**src/rtl/chan_router.sv**
```systemverilog
// Registered NCH x W channel router: one source channel to one destination channel per cycle.
// Optional macro CHAN_ROUTER_STEP_EDGE_EN turns the step inputs into rising-edge events.
module chan_router #(
  parameter int NCH  = 4,
  parameter int W    = 4,
  parameter int HOLD = 0,
  localparam int SELW = $clog2(NCH)
) (
  input  logic              clk,
  input  logic              rst,
  input  logic              en,
  input  logic [NCH*W-1:0]  din,
  input  logic              src_step,
  input  logic              dst_step,
  input  logic              sel_load,
  input  logic [SELW-1:0]   src_val,
  input  logic [SELW-1:0]   dst_val,
  output logic [NCH*W-1:0]  dout,
  output logic [SELW-1:0]   src_sel,
  output logic [SELW-1:0]   dst_sel,
  output logic              route_valid
);

  localparam logic [SELW-1:0] MAXSEL = SELW'(NCH - 1);

  logic            src_ev;
  logic            dst_ev;
  logic [SELW-1:0] src_lim;
  logic [SELW-1:0] dst_lim;
  logic [SELW-1:0] src_inc;
  logic [SELW-1:0] dst_inc;
  logic [W-1:0]    pick;

`ifdef CHAN_ROUTER_STEP_EDGE_EN
  // Steps are sampled once, then compared against the previous sample.
  logic src_q, src_qq, dst_q, dst_qq;

  always_ff @(posedge clk) begin
    if (rst) begin
      src_q  <= 1'b0;
      src_qq <= 1'b0;
      dst_q  <= 1'b0;
      dst_qq <= 1'b0;
    end else begin
      src_q  <= src_step;
      src_qq <= src_q;
      dst_q  <= dst_step;
      dst_qq <= dst_q;
    end
  end

  assign src_ev = src_q & ~src_qq;
  assign dst_ev = dst_q & ~dst_qq;
`else
  assign src_ev = src_step;
  assign dst_ev = dst_step;
`endif

  assign src_lim = (src_val > MAXSEL) ? MAXSEL : src_val;
  assign dst_lim = (dst_val > MAXSEL) ? MAXSEL : dst_val;
  // Explicit wrap so non-power-of-two NCH never reaches an unused code.
  assign src_inc = (src_sel == MAXSEL) ? '0 : src_sel + SELW'(1);
  assign dst_inc = (dst_sel == MAXSEL) ? '0 : dst_sel + SELW'(1);

  always_comb begin
    pick = '0;
    for (int k = 0; k < NCH; k++) begin
      if (src_sel == SELW'(k)) pick = din[k*W +: W];
    end
  end

  always_ff @(posedge clk) begin
    if (rst) begin
      dout        <= '0;
      route_valid <= 1'b0;
      src_sel     <= '0;
      dst_sel     <= '0;
    end else begin
      route_valid <= en;
      for (int k = 0; k < NCH; k++) begin
        if (en && (dst_sel == SELW'(k))) begin
          dout[k*W +: W] <= pick;
        end else if (HOLD == 0) begin
          dout[k*W +: W] <= '0;
        end
      end
      if (sel_load) begin
        src_sel <= src_lim;
        dst_sel <= dst_lim;
      end else begin
        if (src_ev) src_sel <= src_inc;
        if (dst_ev) dst_sel <= dst_inc;
      end
    end
  end

endmodule

```
**config.mk**
```make
export PLATFORM = ihp-sg13g2
export DESIGN_NAME = chan_router
export DESIGN_NICKNAME = d
export VERILOG_FILES = /design/src/rtl/chan_router.sv
export SDC_FILE = /design/constraint.sdc
export NUM_CORES = 1
export LEC_CHECK = 0
export ABC_AREA = 1
export BUFFER_PORTS_ARGS = -buffer_cell sg13g2_buf_2
export CAP_MARGIN = 25
export CORE_MARGIN = 22
export CORE_UTILIZATION = 35
export CTS_CLUSTER_SIZE = 5
export DETAILED_ROUTE_END_ITERATION = 16
export PLACE_DENSITY = 0.6
export SLEW_MARGIN = 20
export SYNTH_ARGS = -nofsm -noshare
export SYNTH_HDL_FRONTEND = slang
export SYNTH_SLANG_ARGS = --single-unit
```
**constraint.sdc**
```tcl
create_clock -name clk -period 1 [get_ports clk]
set_clock_uncertainty 0.1 [all_clocks]
set_input_delay 0.2 -clock clk [delete_from_list [all_inputs] [get_ports clk]]
set_output_delay 0.2 -clock clk [all_outputs]
set_load 0.05 [all_outputs]
```
==> metrics.txt, run 1 <==
fill count=298; Fin. Hold Viols=0; Critical Path AT=around 0.63 ns; wl on Metal2=about 2200 um; VDD IR max=between 4 and 5 mV; post-route setup TNS=0 ns; Detail Placement HPWL=between 3000 and 4000 um; Final nets=approximately 210; outcome=complete, no violations; max-fanout violation count=0; max_slew headroom=between 90 and 100%; Max Buffers Root-to-Sink=2; fmax=around 1.1 GHz; worst setup path start=src_sel[0]$_SDFFE_PP0P_; Die ar.=about 0.013 mm^2; post-synthesis register bit count=21; drc violations=0; post-synthesis sequential area ratio=around three fifths; type of the tightest min-delay check=in2reg; synthesized area=~0.0017 mm^2; row count=18; crit path to=src_sel[0]; # setup viols final=0; Syn Inst Count=between 100 and 150; RSZ-0062 raised after global routing=false; Overflow after GRT=0; Register Area=between 0.001 and 0.0015 mm^2; Layout area overhead=37.6%; RR Endpoint=dout[7]$_SDFF_PP0_; Reg power frac=between 60% and 70%; max cap viols=0; Starting DRT DRC Count=27; drt total wl=approximately 3700 um; switching pwr=approximately 0.33 mW; slowest CP cell=dfrbpq_1; Initial Utilization=a little over a third; Die H=roughly 110 um; Comb pwr share=between 10% and 20%; Synth top area share=between 50 and 60%; worst r2r path cells=5; antenna-violating nets left=0; synth cell count leaders=nor2_1, dfrbpq_1, nand2_1, nand3_1, inv_1; Vias=793; register-to-register setup slack=around 0.10 ns; count leader, synth=nor2_1; worst path cell trace=buf_2; io pins=47; Multi-input gate area=~620 um^2; wire length on Metal4=around 25 um; PD cells=about 740 mW/mm^2; main area contributors after synthesis=dfrbpq_1, nor2_1, nand3_1; largest area contributor in the netlist=dfrbpq_1; clock latency on the worst-skew pair=between 0.15 and 0.2 ns; final RePlAce weighted congestion=0.515; IO buf count=46; First-pass DRT Iterations=4; Worst Tran Pin Value=about 0.19 ns; Root Driver=buf_4; WS Path Type=reg2out; Main synth FF type=dfrbpq_1; wire per inst=around 21 um; Final Max Slew Viols=0; largest net degree at the start of global routing=9; number of global-route vias before repair=915; Tap Count=0; Data required, critical path=around 0.7 ns; n_diodes=0; Leak Pwr=about 160 nW; cell depth of the worst setup path=1; crit path time final=0.926 ns; CP delay by family, top=flip-flops; CTS tree=built; Die Width=114 um; syn_area_per_cell=approximately 16 um^2; global-route wire length before repair=5930 um; CTS Buf Count=5; gr usage total=under 10%; hold_ws=a little under 0.06 ns; CTS sink count=21; post-synthesis cell type count=13; Internal=between 1 and 1.5 mW; share of layout cells above drive strength 1=31.5%; initial antenna violation count=0; DP Cell Count=between 150 and 200; Max H-tree Level=2; post-DR vias/cell=~4.4; Worst R2R Start=src_sel[0]$_SDFFE_PP0P_; Clock Power Share=a little over a fifth; CP endpoint kind=output port; Hold-fix buffers, CTS=0; CP Buf/Inv Count=1; postcts setup bufs=0; core area=about 0.0048 mm^2; Sw Share=about 19%; Period Utilization, post-route=between 90% and 100%; Yosys warnings=1; CP Launch Type=flop; slowest stage delay, CP=between 0.2 and 0.3 ns; Metal3 WL=roughly 1500 um; Worst-path clk slew=0.05 ns; Max Fanout on Critical Path=7; final cell count without fillers=between 150 and 200
-- metrics by stage --
step / area [um^2] / setup WS [ns] / power [mW] / util (%)
3_5_place_dp: 2280 / 0.0695 / 1.39 / 47.7
5_1_grt: 2380 / 0.00111 / 1.83 / 49.8
3_3_place_gp: 2280 / 0.0791 / 1.38 / 47.7
2_1_floorplan: 1870 / 0.0449 / 1.31 / -
6_report: 2380 / 0.0736 / 1.76 / 49.8
4_1_cts: 2360 / 0.0368 / 1.77 / 49.5
-- layer usage --
| metal | track usage [%] | part of all wire [%] |
|---|---|---|
| Metal2 | 12.6 | 59 |
| Metal3 | 6.13 | 40 |
| Metal4 | 0 | 0.67 |
| Metal5 | 0 | 0 |
-- worst min-delay path by stage --
stage                                  from                 endpoint  slack [ns]  cells past startpoint
finish                                  rst  src_sel[0]$_SDFFE_PP0P_        0.06                      2
global route                            rst  src_sel[0]$_SDFFE_PP0P_        0.05                      2
CTS                                     rst  src_sel[0]$_SDFFE_PP0P_        0.05                      2
detailed placement  dst_sel[1]$_SDFFE_PP0P_  dst_sel[1]$_SDFFE_PP0P_        0.25                      2
global placement    dst_sel[1]$_SDFFE_PP0P_  dst_sel[1]$_SDFFE_PP0P_        0.23                      2
floorplan                               rst  dst_sel[0]$_SDFFE_PP0P_        0.15                      1
-- flip-flops by register name, summed over array words and instances, names as in the netlist --
| signal | cells |
|---|---|
| dout | 16 |
| dst_sel | 2 |
| route_valid | 1 |
| src_sel | 2 |
-- area by class of cell --
| cell class | count | area share, % |
|---|---|---|
| Clock inverter | 3 | 0.688 |
| Tie cell | 21 | 6.42 |
| Inverter | 6 | 1.38 |
| Clock buffer | 5 | 3.06 |
| Sequential cell | 21 | 43.4 |
| Multi-Input combinational cell | 76 | 26.3 |
| Timing Repair Buffer | 49 | 18.8 |
-- cells by family after synthesis --
| kind of cell | share of synthesized area [%] |
|---|---|
| and+or+nand+nor | 32.6 |
| DFF | 59.6 |
| buffers and inverters | 4.42 |
| AOI/OAI and AO/OA | 2.10 |
| xor gates and xnor gates | 0.841 |
| other | 0.421 |
-- placed cells by master, fill, tap and decap left out --
| cell type | synthesis | layout |
|---|---|---|
| dfrbpq_2 | 0 | 1 |
| dfrbpq_1 | 21 | 20 |
| buf_1 | 0 | 2 |
| nand2b_1 | 1 | 1 |
| nor2b_2 | 1 | 1 |
| nand3_1 | 17 | 17 |
| xnor2_1 | 1 | 1 |
| a21oi_1 | 4 | 4 |
| nand2_1 | 21 | 21 |
| inv_1 | 6 | 9 |
| nor2_1 | 26 | 23 |
| buf_4 | 3 | 6 |
| nor2b_1 | 2 | 2 |
| nor3_1 | 3 | 3 |
| buf_2 | 0 | 46 |
| tiehi | 1 | 21 |
| nor2_2 | 0 | 3 |
-- power by group through the flow --
stage	clock, mW	combinational, mW	sequential (mW)
detailed placement	0	0.196	1.19
global placement	0	0.192	1.19
CTS	0.400	0.195	1.18
finish	0.381	0.197	1.18
floorplan	0	0.0824	1.23
global route	0.436	0.219	1.18
-- timing repair --
| action | CTS | global route |
|---|---|---|
| endpoints found under the setup margin | 1 | 15 |
| resized for setup | 1 | 4 |
| hold endpoints to repair | 0 | 0 |
Power figures use the tool's default switching activity.
==> inputs of run 2 (changes only) <==
--- a/config.mk
+++ b/config.mk
@@ -6,7 +6,7 @@
 export NUM_CORES = 1
 export LEC_CHECK = 0
 export ABC_AREA = 1
-export BUFFER_PORTS_ARGS = -buffer_cell sg13g2_buf_2
+export BUFFER_PORTS_ARGS = -buffer_cell sg13g2_buf_4
 export CAP_MARGIN = 25
 export CORE_MARGIN = 22
 export CORE_UTILIZATION = 35
==> run 2 against run 1 <==
  * Clock power about the same
  * Global-route usage is 0.17 points higher
  * Total power increased by 1.9%
  * Final cell count rose by 1.1%
  * Sequential cell count unchanged
  * Combinational power grew 17%
  * Setup slack gained 0.0051 ns
  * Register-to-register slack hardly changed
==> metrics.txt, run 2 (same netlist as run 1, synthesis figures left out) <==
initial antenna violation count=0 (unchanged); CTS Buf Count=5 (unchanged); Worst R2R Start=src_sel[1]$_SDFFE_PP0P_ (was src_sel[0]$_SDFFE_PP0P_); worst slack at placement=0.0544 ns (was 0.0695 ns); CP endpoint kind=output port (unchanged); Fin. Hold Viols=0 (unchanged); Layout area overhead=52.6% (was 37.6%); CTS sink count=21 (unchanged); row count=18 (unchanged); post-DR vias/cell=4.39 (was 4.38); wl on Metal2=2250 um (was 2210 um); Worst-path clk slew=0.05 ns (about the same); register-to-register setup slack=0.10 ns (about the same); fmax=1.09 GHz (was 1.08 GHz); n_diodes=0 (unchanged); First-pass DRT Iterations=4 (unchanged); Die ar.=0.0130 mm^2 (unchanged); RR Endpoint=dout[5]$_SDFF_PP0_ (was dout[7]$_SDFF_PP0_); drt total wl=3840 um (was 3740 um); Endpoint, Worst Hold=src_sel[0]$_SDFFE_PP0P_ (unchanged); clock latency on the worst-skew pair=0.19 ns (about the same); final RePlAce weighted congestion=0.527 (was 0.515); Leak Pwr=151 nW (was 159 nW); wire per inst=21.0 um (was 20.7 um); Largest regs=dout x16, dst_sel x2, src_sel x2 (unchanged); Max H-tree Level=2 (unchanged); CTS tree=built (unchanged); gr usage total=4.63% (was 4.46%); Hold-fix buffers, CTS=0 (unchanged); largest net degree at the start of global routing=8 (was 9); fin util=55.2% (was 49.8%); Initial Utilization=36.2% (unchanged); Final Power=1.79 mW (was 1.76 mW); hold_ws=0.0516 ns (was 0.0592 ns); Final Max Slew Viols=0 (unchanged); io pins=47 (unchanged); Die H=114 um (unchanged); Data required, critical path=0.70 ns (about the same); number of global-route vias before repair=929 (was 915); WS Path Type=reg2out (unchanged); beginning of the worst hold path=rst (unchanged); max cap viols=0 (unchanged); CP Launch Type=flop (unchanged); wire length on Metal4=26 um (was 25 um); Max Buffers Root-to-Sink=2 (unchanged); antenna-violating nets left=0 (unchanged); hold depth=2 (unchanged); drc violations=0 (unchanged); most common cell after layout, fill and taps aside=buf_4 (was buf_2); Die Width=114 um (unchanged); crit path time final=0.921 ns (was 0.926 ns); worst setup margin=0.0787 ns (was 0.0736 ns); VDD IR max=4.44 mV (was 4.40 mV); Metal3 WL=1560 um (was 1500 um); # setup viols final=0 (unchanged); Most flops, register=dout (unchanged); Worst Tran Pin Value=0.171 ns (was 0.187 ns); IO buf count=46 (unchanged); Max Fanout on Critical Path=4 (was 7); PD cells=680 mW/mm^2 (was 740 mW/mm^2); Tap Count=0 (unchanged); Final nets=208 (was 206); share of layout cells above drive strength 1=31.1% (was 31.5%); Root Driver=buf_4 (unchanged); type of the tightest min-delay check=in2reg (unchanged); Vias=804 (was 793); Critical Path AT=0.62 ns (was 0.63 ns); max-fanout violation count=0 (unchanged); Overflow after GRT=0 (unchanged); postcts setup bufs=0 (unchanged); global-route wire length before repair=6180 um (was 5930 um); Detail Placement HPWL=3340 um (was 3230 um); Period Utilization, post-route=92.1% (was 92.6%); worst r2r path cells=5 (unchanged); max_slew headroom=93.2% (was 92.5%); Starting DRT DRC Count=45 (was 27); core area=0.00477 mm^2 (unchanged); commonest cells after routing, fill and taps aside=buf_4, nor2_1, nand2_1, tiehi, dfrbpq_1 (was buf_2, nor2_1, nand2_1, tiehi, dfrbpq_1); max FFs per register=16 (unchanged); outcome=complete, no violations (unchanged)
==> run 2: cell count changes in the layout (fill, tap and decap cells not counted) <==
cell    change
buf_4      +45
buf_2      -44
buf_1       +1
nor2_1      +1
nor2_2      -1
==> run 2: worst max path at each step <==
stage                                     end  cells past startpoint  slack, ns               startpoint
after global placement    dout[12]$_SDFF_PP0_                      4       0.06                       en
after global routing       dout[5]$_SDFF_PP0_                      5      -0.01  src_sel[1]$_SDFFE_PP0P_
final                              src_sel[0]                      2       0.08  src_sel[0]$_SDFFE_PP0P_
after floorplan           dout[12]$_SDFF_PP0_                      5       0.04  src_sel[1]$_SDFFE_PP0P_
after CTS                          src_sel[0]                      2      0.004  src_sel[0]$_SDFFE_PP0P_
after detailed placement  dout[12]$_SDFF_PP0_                      4       0.05                       en
==> run 2: worst max-delay path, stage by stage, from the launching register on <==
cell,delay [ns]
dfrbpq_2,0.20
buf_2,0.10
buf_4,0.13
==> run 2: timing repair <==
action	4_1_cts	5_1_grt
setup endpoints to repair	0	6
gates resized for setup	0	4
endpoints found under the hold margin	0	0
==> run 2: layout make-up <==
| type | instances | area, um^2 |
|---|---|---|
| clock buffer | 5 | 72.6 |
| clock inverter | 3 | 16.3 |
| fill | 268 | 2140 |
| inverter | 6 | 32.7 |
| multi-input combinational | 76 | 621 |
| sequential | 21 | 1030 |
| tie | 21 | 152 |
| timing repair buffer | 51 | 708 |
==> run 2: power by group <==
part | total (mW) | internal [mW] | switching, mW
combinational | 0.231 | 0.103 | 0.129
clock | 0.382 | 0.193 | 0.189
sequential | 1.18 | 1.17 | 0.0112
==> run 2: metrics by stage <==
step,TNS [ns],std cells,instance area (um^2)
2_1_floorplan,0,127,1870
3_3_place_gp,0,175,2530
3_5_place_dp,0,175,2530
4_1_cts,0,183,2620
5_1_grt,-0.0233,183,2630
6_report,0,183,2630
==> run 2: routing by layer <==
| layer | up-vias | share of wire (%) | track usage, % |
|---|---|---|---|
| Metal1 | 487 | - | - |
| Metal2 | 311 | 59 | 13.1 |
| Metal3 | 6 | 41 | 6.33 |
| Metal4 | 0 | 0.68 | 0 |
| Metal5 | - | 0 | 0 |
